File: src/rtl/dmem_arbiter.sv
// Data-memory arbiter between the CPU and a debug port.
// Round-robin on ties, with a bounded debug lock and single-beat access.
module dmem_arbiter #(
    parameter int AW       = 16,
    parameter int DW       = 16,
    parameter int LOCK_MAX = 16
) (
    input  logic          clk,
    input  logic          rst,
    input  logic          cpu_req,
    input  logic          cpu_we,
    input  logic [AW-1:0] cpu_addr,
    input  logic [DW-1:0] cpu_wdata,
    output logic          cpu_gnt,
    output logic          cpu_stall,
    output logic          cpu_rvalid,
    input  logic          dbg_req,
    input  logic          dbg_we,
    input  logic          dbg_lock,
    input  logic [AW-1:0] dbg_addr,
    input  logic [DW-1:0] dbg_wdata,
    output logic          dbg_gnt,
    output logic          dbg_rvalid,
    output logic [DW-1:0] rdata,
    output logic          mem_en,
    output logic          mem_we,
    output logic [AW-1:0] mem_addr,
    output logic [DW-1:0] mem_wdata,
    input  logic [DW-1:0] mem_rdata,
    output logic          lock_timeout
);

    typedef enum logic {
        UNLOCKED = 1'b0,
        LOCKED   = 1'b1
    } state_t;

    localparam int            CW       = 8;
    localparam logic [CW-1:0] CNT_LAST = CW'(LOCK_MAX - 1);

    state_t        state;
    state_t        state_nx;
    logic          last_dbg;
    logic          last_dbg_nx;
    logic [CW-1:0] cnt;
    logic [CW-1:0] cnt_nx;
    logic          armed;
    logic          armed_nx;
    logic          tmo_nx;

    always_comb begin
        cpu_gnt     = 1'b0;
        dbg_gnt     = 1'b0;
        state_nx    = state;
        last_dbg_nx = last_dbg;
        cnt_nx      = cnt;
        armed_nx    = armed;
        tmo_nx      = 1'b0;
        if (rst) begin
            unique case (state)
                UNLOCKED: begin
                    if (cpu_req && dbg_req) begin
                        cpu_gnt = last_dbg;
                        dbg_gnt = ~last_dbg;
                    end else begin
                        cpu_gnt = cpu_req;
                        dbg_gnt = dbg_req;
                    end
                    if (dbg_gnt && dbg_lock && armed) begin
                        state_nx = LOCKED;
                        cnt_nx   = '0;
                    end
                end
                LOCKED: begin
                    dbg_gnt = dbg_req;
                    if (!dbg_lock) begin
                        state_nx = UNLOCKED;
                        cnt_nx   = '0;
                    end else if (cnt == CNT_LAST) begin
                        // forced release: debug must re-request the lock
                        state_nx = UNLOCKED;
                        cnt_nx   = '0;
                        tmo_nx   = 1'b1;
                        armed_nx = 1'b0;
                    end else begin
                        cnt_nx = cnt + 1'b1;
                    end
                end
            endcase
            if (!dbg_lock) armed_nx = 1'b1;
            if (cpu_gnt) last_dbg_nx = 1'b0;
            else if (dbg_gnt) last_dbg_nx = 1'b1;
            if (tmo_nx) last_dbg_nx = 1'b1;
        end
    end

    always_ff @(posedge clk or negedge rst) begin
        if (!rst) begin
            state        <= UNLOCKED;
            last_dbg     <= 1'b1;
            cnt          <= '0;
            armed        <= 1'b1;
            lock_timeout <= 1'b0;
            cpu_rvalid   <= 1'b0;
            dbg_rvalid   <= 1'b0;
        end else begin
            state        <= state_nx;
            last_dbg     <= last_dbg_nx;
            cnt          <= cnt_nx;
            armed        <= armed_nx;
            lock_timeout <= tmo_nx;
            cpu_rvalid   <= cpu_gnt & ~cpu_we;
            dbg_rvalid   <= dbg_gnt & ~dbg_we;
        end
    end

    assign cpu_stall = cpu_req & ~cpu_gnt;
    assign mem_en    = cpu_gnt | dbg_gnt;

    always_comb begin
        mem_we    = 1'b0;
        mem_addr  = '0;
        mem_wdata = '0;
        if (cpu_gnt) begin
            mem_we    = cpu_we;
            mem_addr  = cpu_addr;
            mem_wdata = cpu_wdata;
        end else if (dbg_gnt) begin
            mem_we    = dbg_we;
            mem_addr  = dbg_addr;
            mem_wdata = dbg_wdata;
        end
    end

    assign rdata = (cpu_rvalid | dbg_rvalid) ? mem_rdata : '0;

endmodule

File: config.mk
export PLATFORM = asap7
export DESIGN_NAME = dmem_arbiter
export DESIGN_NICKNAME = d
export VERILOG_FILES = /design/src/rtl/dmem_arbiter.sv
export SDC_FILE = /design/constraint.sdc
export NUM_CORES = 1
export LEC_CHECK = 0
export BUFFER_PORTS_ARGS = -buffer_cell BUFx4_ASAP7_75t_R
export CAP_MARGIN = 20
export CORE_MARGIN = 2
export CORE_UTILIZATION = 37
export CORNER = TC
export CTS_CLUSTER_DIAMETER = 30
export DETAILED_ROUTE_END_ITERATION = 10
export PLACE_DENSITY_LB_ADDON = 0.25
export SLEW_MARGIN = 25
export SYNTH_ARGS = -nofsm -noshare
export SYNTH_HDL_FRONTEND = slang
export SYNTH_SLANG_ARGS = --single-unit
File: constraint.sdc
# times in ps, capacitances in fF
create_clock -name clk -period 290 [get_ports clk]
set_input_delay 14.5 -clock clk [delete_from_list [all_inputs] [get_ports clk]]
set_output_delay 14.5 -clock clk [all_outputs]
set_load 1 [all_outputs]
File: asap7_excerpts/config.mk
# Some lines of asap7/config.mk
# A value set with ?= is a default, which the design's own settings replace.
export DONT_USE_CELLS          = *x1p*_ASAP7* *xp*_ASAP7*
export DONT_USE_CELLS          += SDF* ICG*
export PLACE_DENSITY ?= 0.60
export MIN_ROUTING_LAYER       ?= M2
export MIN_CLK_ROUTING_LAYER   ?= M4
export MAX_ROUTING_LAYER       ?= M7
File: asap7_excerpts/tech.lef
# Some lines of asap7/lef/asap7_tech_1x_201209.lef
LAYER M2
  TYPE ROUTING ;
  DIRECTION HORIZONTAL ;
  WIDTH 0.018 ;
  PITCH 0.045 0.036 ;
END M2
LAYER M3
  TYPE ROUTING ;
  DIRECTION VERTICAL ;
  PITCH 0.036 ;
  WIDTH 0.018 ;
END M3
LAYER M4
  TYPE ROUTING ;
  DIRECTION HORIZONTAL ;
  PITCH 0.048 ;
  WIDTH 0.024 ;
END M4
LAYER M5
  TYPE ROUTING ;
  DIRECTION VERTICAL ;
  PITCH 0.048 ;
  WIDTH 0.024 ;
END M5
LAYER M6
  TYPE ROUTING ;
  DIRECTION HORIZONTAL ;
  PITCH 0.064 ;
  WIDTH 0.032 ;
END M6
LAYER M7
  TYPE ROUTING ;
  DIRECTION VERTICAL ;
  PITCH 0.064 ;
  WIDTH 0.032 ;
  TYPE ROUTING ;
  DIRECTION VERTICAL ;
END M7
# Some lines of asap7/lef/asap7sc7p5t_28_R_1x_220121a.lef
SITE asap7sc7p5t
  CLASS CORE ;
  SIZE 0.054 BY 0.270 ;
END asap7sc7p5t
File: asap7_excerpts/setRC.tcl
# Some lines of asap7/setRC.tcl
# Resistance in kohm and capacitance in fF, per um of wire. Final timing uses extracted values instead.
set_layer_rc -layer M2 -resistance 4.62311E-02 -capacitance 1.84542E-01
set_layer_rc -layer M3 -resistance 3.63251E-02 -capacitance 1.53955E-01
set_layer_rc -layer M4 -resistance 2.03083E-02 -capacitance 1.89434E-01
set_layer_rc -layer M5 -resistance 1.93005E-02 -capacitance 1.71593E-01
set_layer_rc -layer M6 -resistance 1.18619E-02 -capacitance 1.76146E-01
set_layer_rc -layer M7 -resistance 1.25311E-02 -capacitance 1.47030E-01
set_wire_rc -signal -resistance 3.23151E-02 -capacitance 1.73323E-01
set_wire_rc -clock -resistance 5.13971E-02 -capacitance 1.44549E-01
File: asap7_excerpts/cells.lib
/* Excerpt of the cell library that the flow read, with its values unchanged. It holds, for a
   selection of cell families, the type with the most instances after synthesis of run 1. It also
   covers part of the worst setup path after layout of run 1. Some of that path's arcs have their
   delay table, in full. All files have the units and conditions of the first. Everything else is
   left out. */
/* asap7/lib/NLDM/asap7sc7p5t_AO_RVT_TT_nldm_211120.lib.gz */
library (asap7sc7p5t_AO_RVT_TT_nldm_211120) {
  delay_model : table_lookup;
  capacitive_load_unit (1,ff);
  leakage_power_unit : "1pW";
  time_unit : "1ps";
  voltage_unit : "1V";
  nom_temperature : 25;
  nom_voltage : 0.7;
  operating_conditions (PVT_0P7V_25C) {
    process : 1;
    temperature : 25;
    voltage : 0.7;
  }
  cell (AO22x1_ASAP7_75t_R) {
    area : 0.13122;
    leakage_power () {
      value : 109.675;
    }
    pin (Y) {
      direction : output;
      function : "(A1 * A2) + (B1 * B2)";
    }
    pin (A1) {
      direction : input;
      capacitance : 0.373286;
    }
    pin (A2) {
      direction : input;
      capacitance : 0.408576;
    }
    pin (B1) {
      direction : input;
      capacitance : 0.396932;
    }
    pin (B2) {
      direction : input;
      capacitance : 0.423442;
    }
  }
}
/* asap7/lib/NLDM/asap7sc7p5t_INVBUF_RVT_TT_nldm_220122.lib.gz */
library (asap7sc7p5t_INVBUF_RVT_TT_nldm_211120) {
  lu_table_template (delay_template_7x7_x1) {
    variable_1 : input_net_transition;
    variable_2 : total_output_net_capacitance;
  }
  cell (BUFx6f_ASAP7_75t_R) {
    area : 0.1458;
    pin (Y) {
      direction : output;
      function : "A";
      timing () {
        related_pin : "A";
        timing_sense : positive_unate;
        timing_type : combinational;
        cell_fall (delay_template_7x7_x1) {
          index_1 ("5, 10, 20, 40, 80, 160, 320");
          index_2 ("2.88, 5.76, 11.52, 23.04, 46.08, 92.16, 184.32");
          values ( \
            "15.8558, 18.1043, 21.8641, 28.5753, 41.4033, 66.7055, 117.228", \
            "17.6858, 19.9362, 23.7036, 30.4251, 43.2495, 68.5685, 119.083", \
            "21.2604, 23.4789, 27.2467, 33.9522, 46.7578, 72.028, 122.543", \
            "27.2737, 29.6023, 33.501, 40.2615, 53.0502, 78.4474, 128.971", \
            "35.5785, 38.1133, 42.1747, 49.1103, 61.9839, 87.2891, 137.748", \
            "46.8189, 49.6562, 54.0969, 61.3466, 74.2953, 99.6163, 150.213", \
            "62.2754, 65.5446, 70.569, 78.3292, 91.6669, 116.761, 167" \
          );
        }
      }
    }
    pin (A) {
      direction : input;
      capacitance : 1.20287;
    }
  }
}
/* asap7/lib/NLDM/asap7sc7p5t_SEQ_RVT_TT_nldm_220123.lib */
library (asap7sc7p5t_SEQ_RVT_TT_nldm_220123) {
  lu_table_template (delay_template_7x7) {
    variable_1 : input_net_transition;
    variable_2 : total_output_net_capacitance;
  }
  cell (DFFASRHQNx1_ASAP7_75t_R) {
    area : 0.37908;
    leakage_power () {
      value : 288.555;
    }
    pin (QN) {
      direction : output;
      function : "IQN";
      timing () {
        related_pin : "CLK";
        timing_sense : non_unate;
        timing_type : rising_edge;
        cell_fall (delay_template_7x7) {
          index_1 ("5, 10, 20, 40, 80, 160, 320");
          index_2 ("0.72, 1.44, 2.88, 5.76, 11.52, 23.04, 46.08");
          values ( \
            "52.3163, 58.133, 67.2161, 80.6453, 102.26, 141.037, 216.121", \
            "54.0278, 59.8579, 68.9454, 82.3745, 103.994, 142.767, 217.848", \
            "57.3852, 63.2169, 72.3062, 85.7377, 107.359, 146.133, 221.215", \
            "63.0432, 68.8819, 77.9739, 91.4094, 113.046, 151.79, 226.828", \
            "71.2421, 77.1001, 86.1947, 99.6339, 121.274, 160.028, 235.072", \
            "82.509, 88.3227, 97.4044, 110.844, 132.466, 171.227, 246.26", \
            "97.6352, 103.419, 112.47, 125.896, 147.549, 186.348, 261.403" \
          );
        }
      }
    }
    pin (CLK) {
      direction : input;
      capacitance : 0.462899;
    }
    pin (D) {
      direction : input;
      capacitance : 0.561679;
    }
    pin (RESETN) {
      direction : input;
      capacitance : 0.73979;
    }
    pin (SETN) {
      direction : input;
      capacitance : 1.07945;
    }
    ff (IQN,IQNN) {
      clear : "!SETN";
      clocked_on : "CLK";
      next_state : "!D";
      preset : "!RESETN";
    }
  }
}
/* asap7/lib/NLDM/asap7sc7p5t_SIMPLE_RVT_TT_nldm_211120.lib.gz */
library (asap7sc7p5t_SIMPLE_RVT_TT_nldm_211120) {
  lu_table_template (delay_template_7x7_x1) {
    variable_1 : input_net_transition;
    variable_2 : total_output_net_capacitance;
  }
  cell (AND2x2_ASAP7_75t_R) {
    area : 0.08748;
    leakage_power () {
      value : 149.786;
    }
    pin (Y) {
      direction : output;
      function : "(A * B)";
      timing () {
        related_pin : "A";
        timing_sense : positive_unate;
        timing_type : combinational;
        cell_fall (delay_template_7x7_x1) {
          index_1 ("5, 10, 20, 40, 80, 160, 320");
          index_2 ("1.44, 2.88, 5.76, 11.52, 23.04, 46.08, 92.16");
          values ( \
            "19.9919, 23.1239, 28.4419, 38.1415, 57.0317, 94.551, 169.473", \
            "21.725, 24.9537, 30.1952, 40.002, 58.8645, 96.4032, 171.287", \
            "25.4196, 28.5315, 33.8085, 43.554, 62.4467, 99.9708, 174.893", \
            "32.0602, 35.2617, 40.5906, 50.3558, 69.2527, 106.786, 181.715", \
            "42.0096, 45.4473, 51.0381, 60.9304, 79.8153, 117.313, 192.227", \
            "56.0245, 59.8294, 65.762, 75.786, 94.7709, 132.358, 207.182", \
            "75.3548, 79.7091, 86.2756, 96.7841, 115.751, 153.2, 228.1" \
          );
        }
      }
    }
    pin (A) {
      direction : input;
      capacitance : 0.483326;
    }
    pin (B) {
      direction : input;
      capacitance : 0.526322;
    }
  }
}
# Cells and area after synthesis of run 1, for the excerpt's cell types
[synth_cells_by_type]
columns = ["cell_type", "count", "area_um2"]
rows = [
  ["AO22x1", 33, 4.330],
  ["AND2x2", 22, 1.925],
  ["DFFASRHQNx1", 14, 5.307],
  ["BUFx6f", 1, 0.146],
  ["other types (17)", 67, 5.584],
  ["all cells", 137, 17.292],
]

# Worst setup path after layout of run 1, arc by arc
# Loads are pin plus wire capacitance. Wire resistance can move a delay away from a plain table lookup.
[layout_launch]
path_kind = "flip-flop to output port"
launch_clock_arrival_ps = 42.2
[layout_arcs]
columns = ["cell_type", "pins", "edge_in_out", "wire_delay_in_ps", "input_transition_ps", "fanout", "load_fF", "cell_delay_ps", "out_arrival_ps"]
rows = [
  ["DFFASRHQNx1", "CLK -> QN", "rise -> fall", 0.0, 25.5, 3, 1.87, 67.4, 109.7],
  ["AND2x2", "A -> Y", "fall -> fall", 0.1, 31.4, 3, 2.39, 31.2, 141.0],
  ["OA211x2", "B -> Y", "fall -> fall", 0.1, 13.6, 4, 3.75, 43.9, 185.0],
  ["BUFx6f", "A -> Y", "fall -> fall", 0.4, 24.0, 11, 5.93, 24.5, 209.9],
  ["AO22x1", "A2 -> Y", "fall -> fall", 0.9, 12.3, 1, 0.75, 26.7, 237.5],
  ["BUFx4", "A -> Y", "fall -> fall", 0.1, 12.2, 1, 1.54, 27.0, 264.5],
]
[layout_capture]
t_arrival_ps = 264.7
required_time_ps = 275.5
path_slack_ps = 10.8

==> reports/metrics.csv, run 1 <==
stage;metric;value;unit
yosys;synth_area;17.3;um^2
grt;grt_pass1_wl;1.23;mm
cells_and_area;layout_common_cells;BUFx4 (142), AO22x1 (33), AND2x2 (22);
setup_path;crit_type;reg -> out;
cts;clk-insertion-delay-late;43;ps
setup_path;worst-path-buf-inv;2;
setup_path;reg2reg_slack;14;ps
yosys;synth_cell_types;21;
cells_and_area;layout.nets;386;
setup_path;path_cells;AND2x2 -> OA211x2 -> BUFx6f -> AO22x1 -> BUFx4;
cts;cts_resized;0;
cts;root_buffer;BUFx2;
cells_and_area;fillers;235;
timing;worst_clock_skew;3.45;ps
cells_and_area;layout-drive-gt1-share;0.634;
placed_design;gp_congestion;0.601;
floorplanning;die-area;117;um^2
cells_and_area;final_area;34.4;um^2
placed_design;hpwl;744;um
power_and_ir_drop;powerDensity;8380;mW/mm^2
floorplanning;die_x;10.8;um
floorplanning;start_util;0.395;
yosys;yosys_register_bits;14;
cells_and_area;diodes;0;
floorplanning;ios;143;
timing;fin_crit_sh;0.963;
timing;setup_viol;0;
power_and_ir_drop;p_seq_frac;0.226;
floorplanning;rows;24;
power_and_ir_drop;p_sw_frac;0.345;
detailed_routing;ant_nets;0;
floorplanning;dieHeight;10.8;um
yosys;ys_seq_area_frac;0.307;
timing;rsz0062_at_grt;no;
cts;tritoncts;done;
cts;cts_max_level;1;
setup_path;crit_required;276;ps
cells_and_area;layout_commonest_cell;BUFx4;
setup_path;cpLargestDelayFamily;compound AO/OA/AOI/OAI gates;
timing;period_needed;279;ps
power_and_ir_drop;p_int;189;uW
placed_design;place_area;33.3;um^2
setup_path;crit_slowest_cell;DFFASRHQNx1;
cells_and_area;layout.cells.non_filler;346;
timing;tns;0;ps
cts;cts_buffers;3;
timing;slew_headroom;0.702;
power_and_ir_drop;power.share.clock;0.141;
cts;cts_sinks;14;
yosys;yosys_warnings;1;
cts;path_clk_slew;26;ps
cts;clockBufferDepth;2;
detailed_routing;route.final.wire_length;856;um
detailed_routing;initialDrtViolationCount;27;
cells_and_area;multi_input_area;10.6;um^2
grt;grt_use_total;0.0853;
setup_path;cp.arrival;265;ps
detailed_routing;viasPerCell;6.17;
run_status;status;finished, final reports clean;
placed_design;pre_cts_slack;18.9;ps
placed_design;place_inst;334;
grt;overflow;0;
yosys;synthCells;137;
flow_run;cap_violations;0;
timing;post-route-worst-setup-slack;10.8;ps
power_and_ir_drop;p_switching;99.4;uW
setup_path;crit_path_start_kind;flip-flop;
detailed_routing;drt-wirelength-per-cell;2.47;um
placed_design;port_buffers;142;
setup_path;end_kind;output port;
setup_path;critPathMaxStageDelay;67;ps
power_and_ir_drop;power_frac_comb;0.633;
detailed_routing;dr.pass1.iters;4;
power_and_ir_drop;p_leak;0.0341;uW
cells_and_area;seqCellArea;5.31;um^2
timing;maxSlewViolCount;0;
yosys;synth.avg_cell_area;0.126;um^2
detailed_routing;drc_errors;0;
grt;grt_max_degree;37;
cells_and_area;syn2layout_area_growth;99.1;%
timing;max_slew.worst_pin.slew;95.5;ps
floorplanning;fp.coreArea;43.7;um^2
timing;hold_viol_final;0;
grt;first_global_vias;2045;
timing;fmax;3.58;GHz
setup_path;crit_fanout;11;
min_path;hold_class;in -> reg;
power_and_ir_drop;vdd_drop_max;2200;uV
detailed_routing;vias;2136;
## power groups by stage
stage / combinational (uW) / sequential, uW / clock [uW]
5_1_grt: 190 / 66.3 / 42.3
2_1_floorplan: 86.4 / 66.7 / 0
3_3_place_gp: 175 / 66.2 / 0
6_report: 182 / 65.3 / 40.6
4_1_cts: 183 / 65.4 / 40.9
3_5_place_dp: 176 / 66.6 / 0
## cells in the mapped netlist
cell type	n	area (um^2)
OA211x2	2	0.233
NOR2x1	4	0.350
AOI21x1	7	0.816
OR2x2	2	0.175
AND4x1	1	0.102
OAI21x1	3	0.350
INVx1	14	0.612
TIEHIx1	1	0.0437
AO21x1	4	0.350
DFFASRHQNx1	14	5.31
BUFx2	9	0.656
AND3x1	1	0.0875
AND4x2	1	0.117
OR4x1	2	0.204
AND2x2	22	1.92
BUFx6f	1	0.146
AO22x1	33	4.33
OA21x2	4	0.408
OR5x1	1	0.117
NAND2x1	5	0.437
OR3x1	6	0.525
## path summary, 6_finish.rpt
check                          endpoint   start  cells after the start
setup reg to reg                 cnt[6]  cnt[0]                      5
max in group asynchronous      last_dbg     rst                      3
hold reg to reg                  cnt[2]  cnt[2]                      1
setup / recovery           mem_wdata[8]   state                      5
hold / removal               cpu_rvalid  cpu_we                      3
min in group asynchronous        cnt[4]     rst                      3
## timing repair
| item | 4_1_cts | 5_1_grt |
|---|---|---|
| hold buffers | 4 | 0 |
| endpoints found under the hold margin | 15 | 0 |
| endpoints found under the setup margin | 35 | 0 |
| setup buffers | 3 | 0 |
## metrics by stage
| step | total power (uW) | util | hold WS (ps) |
|---|---|---|---|
| floorplan | 153 | - | -12.2 |
| global placement | 241 | 0.761 | 37.9 |
| detailed placement | 242 | 0.761 | 36.4 |
| CTS | 289 | 0.787 | 1.99 |
| global route | 299 | 0.787 | 1.59 |
| finish | 288 | 0.787 | 1.31 |
## flip-flops by register name, indices dropped and copies added, names as in the netlist
| register | flops |
|---|---|
| armed | 1 |
| cnt | 8 |
| cpu_rvalid | 1 |
| dbg_rvalid | 1 |
| last_dbg | 1 |
| lock_timeout | 1 |
| state | 1 |
## tightest hold or removal path, stage by stage
cell and delay (ps):
BUFx2 14, BUFx4 22, NOR2x1 10
## kinds of logic (layout without fill, tap and decap cells)
| group | count (synthesis) | in the layout | share of synthesized area |
|---|---|---|---|
| simple gates | 45 | 45 | 0.234 |
| flops | 14 | 14 | 0.307 |
| buf+inv | 24 | 171 | 0.0818 |
| compound gates | 53 | 54 | 0.375 |
| other cells | 1 | 14 | 0.00253 |
## final cells by class
cell class | count | area share
inverters | 14 | 0.0178
clock buffers | 4 | 0.0114
repair buffers | 153 | 0.449
flip-flops and latches | 14 | 0.154
well taps | 48 | 0.0407
multi-input cells | 99 | 0.309
tie cells | 14 | 0.0178
## metal layers
layer | vias up | routed length [um] | track usage
M7 | - | 0 | 0
M6 | 4 | 3 | 0.00313
M5 | 2 | 143 | 0.0825
M4 | 101 | 156 | 0.0817
M3 | 206 | 344 | 0.148
M2 | 1021 | 208 | 0.115
M1 | 802 | - | -
(Power assumes the default switching activity.)
==> run 2: changes to the inputs <==
REMOVE_ABC_BUFFERS = 1   (was default)
==> run 2 against run 1 <==
  * Via count decreased by 1.3%
  * Worst setup slack got worse by 4.0 ps
  * Count of clock-buffer cells in the layout unchanged
  * Critical path depth unchanged
  * First-iteration DRC count increased by 120%
  * Utilization decreased by 0.067 points
  * Final cell count unchanged
  * Combinational power about the same
  * Sequential power about the same
  * Clock skew decreased by 0.66 ps
==> reports/metrics.csv, run 2 (same netlist as run 1, synthesis figures left out) <==
stage;metric;value;unit
grt;grt_pass1_wl;1.20;mm
setup_path;crit_path_start_kind;flip-flop;
timing;fin_crit_sh;0.977;
detailed_routing;dr.pass1.iters;3;
timing;fmax;3.53;GHz
grt;grt_use_total;0.0827;
cells_and_area;layout.nets;386;
setup_path;end_kind;output port;
placed_design;hpwl;707;um
timing;hold_viol_final;0;
timing;maxSlewViolCount;0;
timing;max_slew.worst_pin.slew;99.2;ps
power_and_ir_drop;powerDensity;8380;mW/mm^2
cells_and_area;layout_common_cells;BUFx4 (142), AO22x1 (33), AND2x2 (22);
placed_design;port_buffers;142;
placed_design;gp_congestion;0.554;
power_and_ir_drop;p_leak;0.0339;uW
timing;setup_viol;0;
cells_and_area;diodes;0;
placed_design;place_inst;333;
cts;cts_buffers;3;
placed_design;place_area;33.2;um^2
cells_and_area;final_area;34.4;um^2
cells_and_area;layout-drive-gt1-share;0.634;
setup_path;critPathMaxStageDelay;69;ps
setup_path;worst-path-buf-inv;2;
cells_and_area;layout.cells.non_filler;346;
cts;tritoncts;done;
grt;overflow;0;
detailed_routing;initialDrtViolationCount;59;
detailed_routing;drc_errors;0;
setup_path;cpLargestDelayFamily;compound AO/OA/AOI/OAI gates;
setup_path;crit_slowest_cell;DFFASRHQNx1;
cts;root_buffer;BUFx2;
floorplanning;die-area;117;um^2
cells_and_area;largest_register_ffs;8;
timing;slew_headroom;0.690;
cells_and_area;syn2layout_area_growth;98.9;%
detailed_routing;drt-wirelength-per-cell;2.37;um
setup_path;crit_fanout;16;
detailed_routing;viasPerCell;6.10;
floorplanning;start_util;0.395;
grt;first_global_vias;2051;
cts;cts_max_level;1;
detailed_routing;vias;2109;
run_status;status;finished, final reports clean;
grt;grt_max_degree;37;
timing;period_needed;283;ps
floorplanning;ios;143;
power_and_ir_drop;vdd_drop_max;2220;uV
cells_and_area;regMostFlops;cnt;
floorplanning;fp.coreArea;43.7;um^2
cts;path_clk_slew;27;ps
timing;worst_clock_skew;2.79;ps
min_path;hold_class;in -> reg;
floorplanning;rows;24;
timing;tns;0;ps
setup_path;path_cells;AND2x2 -> OA211x2 -> BUFx6f -> AO22x1 -> BUFx4;
setup_path;cp.arrival;269;ps
cts;clk-insertion-delay-late;43;ps
setup_path;crit_type;reg -> out;
detailed_routing;route.final.wire_length;821;um
setup_path;crit_required;276;ps
cells_and_area;layout_commonest_cell;BUFx4;
cts;cts_resized;0;
timing;rsz0062_at_grt;no;
floorplanning;dieHeight;10.8;um
flow_run;cap_violations;0;
cts;cts_sinks;14;
cts;clockBufferDepth;2;
floorplanning;die_x;10.8;um
detailed_routing;ant_nets;0;
[run 2: cell count changes in the layout (fill, tap and decap cells not counted)]
cell   before  now
BUFx3       6    4
BUFx2       7    9
[run 2: path summary, 6_finish.rpt]
| kind | slack [ps] | start | cells past startpoint | to |
|---|---|---|---|---|
| worst min register to register | 61 | cnt[2] | 1 | cnt[2] |
| worst min-delay path | 14 | dbg_we | 4 | dbg_rvalid |
| max in group asynchronous | 225 | rst | 3 | armed |
| worst max-delay path | 7 | state | 5 | mem_wdata[6] |
| min in group asynchronous | 18 | rst | 3 | cnt[1] |
| worst max register to register | 15 | cnt[0] | 5 | cnt[6] |
[run 2: worst min-delay path, delay by kind of cell]
kind	cells	cell delay, ps
buffers and inverters	3	42
AND/OR/NAND/NOR	1	18
[run 2: area by class of cell]
| cell class | instances | area (um^2) |
|---|---|---|
| timing repair buffer | 153 | 15.4 |
| multi-input combinational | 99 | 10.6 |
| fill | 219 | 9.35 |
| sequential | 14 | 5.31 |
| tap | 48 | 1.40 |
| inverter | 14 | 0.612 |
| tie | 14 | 0.612 |
| clock buffer | 4 | 0.394 |
[run 2: routing by layer]
metal,routed length [um],global-route usage,share of wire,up-vias
M2,214,0.119,0.26,985
M7,0,0,0,-
M1,-,-,-,802
M3,278,0.118,0.34,220
M4,187,0.0959,0.23,96
M5,138,0.0900,0.17,2
M6,3,0.00313,0.0037,4
[run 2: what timing repair did]
item / 4_1_cts / 5_1_grt
endpoints found under the setup margin: 35 / 0
setup buffers: 2 / 0
hold endpoints to repair: 17 / 1
hold buffers: 5 / 1
[run 2: where the power goes]
part           internal [uW]  switching [uW]
Clock                   22.1            19.4
Combinational            111            70.2
Sequential              55.5            10.2
[run 2: through the flow]
stage	power, uW	util	hold slack (ps)	setup WS (ps)
floorplan	146	-	-12.2	20.2
finish	288	0.786	14.4	6.78
detailed placement	242	0.759	23.9	17.7
CTS	288	0.785	1.04	11.0
global placement	240	0.759	23.6	23.2
global route	299	0.786	11.6	0.870
==> run 3: changes to the inputs <==
ABC_CLOCK_PERIOD_IN_PS = 298   (was default)
clock period = 298 ps   (was 290 ps; I/O delays follow)
==> run 3 against run 2 <==
  * Hold slack better by 2.1 ps
  * Sequential power down 4.3%
  * Final area rose by 0.42%
  * Count of clock-buffer cells in the layout unchanged
  * Global-route usage hardly changed
  * Non-clock buffer count up 1
  * Routed wire length up 0.24%
  * Power down 2.6%
  * Critical path type unchanged
  * Largest power group unchanged
==> reports/metrics.csv, run 3 (same netlist as run 1, synthesis figures left out) <==
stage;metric;value;unit
timing;post-route-worst-setup-slack;16.2;ps
detailed_routing;vias;2130;
cells_and_area;largest_register_ffs;8;
timing;whs;16.5;ps
power_and_ir_drop;vdd_drop_max;2060;uV
grt;grt_use_total;0.0825;
placed_design;place_inst;333;
cts;path_clk_slew;26;ps
timing;maxSlewViolCount;0;
cts;cts_max_level;1;
setup_path;cp.arrival;267;ps
cts;cts_sinks;14;
cts;clk-insertion-delay-late;42;ps
floorplanning;start_util;0.395;
timing;setup_viol;0;
detailed_routing;initialDrtViolationCount;15;
cells_and_area;fillers;225;
detailed_routing;viasPerCell;6.14;
setup_path;reg2reg_slack;27;ps
power_and_ir_drop;p_leak;0.0342;uW
cts;cts_buffers;3;
cts;root_buffer;BUFx2;
grt;grt_max_degree;25;
detailed_routing;ant_nets;0;
placed_design;pre_cts_slack;32.8;ps
setup_path;crit_start;state;
cells_and_area;layout.nets;387;
setup_path;crit_type;reg -> out;
timing;slew_headroom;0.698;
placed_design;hpwl;721;um
min_path;hold_class;in -> reg;
cts;tritoncts;done;
setup_path;reg2reg_from;cnt[1];
detailed_routing;route.final.wire_length;823;um
timing;fmax;3.55;GHz
detailed_routing;dr.pass1.iters;4;
run_status;status;finished, final reports clean;
grt;first_global_vias;2066;
placed_design;gp_congestion;0.565;
flow_run;cap_violations;0;
setup_path;critPathCapture;mem_wdata[11];
setup_path;r2r_cells;5;
setup_path;crit_path_start_kind;flip-flop;
cts;cts_resized;0;
min_path;min_path_cells;4;
detailed_routing;drt-wirelength-per-cell;2.37;um
setup_path;r2r-end;cnt[6];
timing;tns;0;ps
grt;overflow;0;
floorplanning;ios;143;
timing;rsz0062_at_grt;no;
timing;max_slew.worst_pin.slew;96.7;ps
floorplanning;rows;24;
setup_path;crit_required;283;ps
floorplanning;die-area;117;um^2
cells_and_area;layout.cells.non_filler;347;
cells_and_area;layout_common_cells;BUFx4 (142), AO22x1 (33), AND2x2 (22);
floorplanning;dieHeight;10.8;um
floorplanning;die_x;10.8;um
timing;hold_viol_final;0;
cells_and_area;layout-drive-gt1-share;0.635;
timing;worst_clock_skew;2.83;ps
cts;clockBufferDepth;2;
timing;period_needed;282;ps
placed_design;port_buffers;142;
setup_path;end_kind;output port;
cells_and_area;syn2layout_area_growth;99.7;%
cells_and_area;layout_commonest_cell;BUFx4;
detailed_routing;drc_errors;0;
cells_and_area;diodes;0;
setup_path;crit_fanout;17;
timing;fin_crit_sh;0.946;
floorplanning;fp.coreArea;43.7;um^2
grt;grt_pass1_wl;1.21;mm
cells_and_area;regMostFlops;cnt;
power_and_ir_drop;powerDensity;8130;mW/mm^2
## run 3: cell types whose count changed in the layout (fill, tap and decap cells not counted), sizes merged
cell and delta:
BUF +1
## run 3: layout make-up
type                    count  area (um^2)  area share
flip-flops and latches     14         5.31       0.154
clock buffers               4        0.394      0.0114
inverters                  14        0.612      0.0177
repair buffers            154         15.6       0.451
well taps                  48         1.40      0.0405
multi-input cells          99         10.6       0.308
tie cells                  14        0.612      0.0177
## run 3: power breakdown
group / internal (uW) / total, uW / switching [uW]
sequential: 54.0 / 62.8 / 8.84
clock: 21.5 / 39.5 / 18.0
combinational: 108 / 178 / 69.9
## run 3: how the worst min path moves through the flow
| stage | start | end | slack, ps |
|---|---|---|---|
| floorplan | rst | armed | -12 |
| global placement | rst | cnt[6] | 24 |
| detailed placement | rst | cnt[6] | 24 |
| CTS | cpu_we | cpu_rvalid | 2 |
| global route | dbg_lock | lock_timeout | 14 |
| finish | dbg_we | dbg_rvalid | 16 |
## run 3: critical path, stage by stage, from the launching register on
cell and delay, ps:
DFFASRHQNx1 68, AND2x2 32, OA211x2 42, BUFx6f 24
AO22x1 28, BUFx4 27
## run 3: stage by stage
step,power [uW],util,cell area [um^2]
2_1_floorplan,142,-,17.1
3_3_place_gp,235,0.761,33.3
3_5_place_dp,236,0.761,33.3
4_1_cts,278,0.781,34.1
5_1_grt,292,0.790,34.5
6_report,281,0.790,34.5
## run 3: repair_timing
action | 4_1_cts | 5_1_grt
pin swaps | 1 | 2
endpoints found under the setup margin | 4 | 23
setup buffers | 0 | 3
hold buffers | 5 | 1
cloned | 1 | 0
hold endpoints to repair | 17 | 1
## run 3: per-layer routing
metal,track usage,vias up,wire length [um]
M5,0.0730,4,116
M6,0.00521,6,4
M2,0.122,1008,219
M3,0.127,223,297
M7,0,-,0
M4,0.0933,85,184
M1,-,804,-
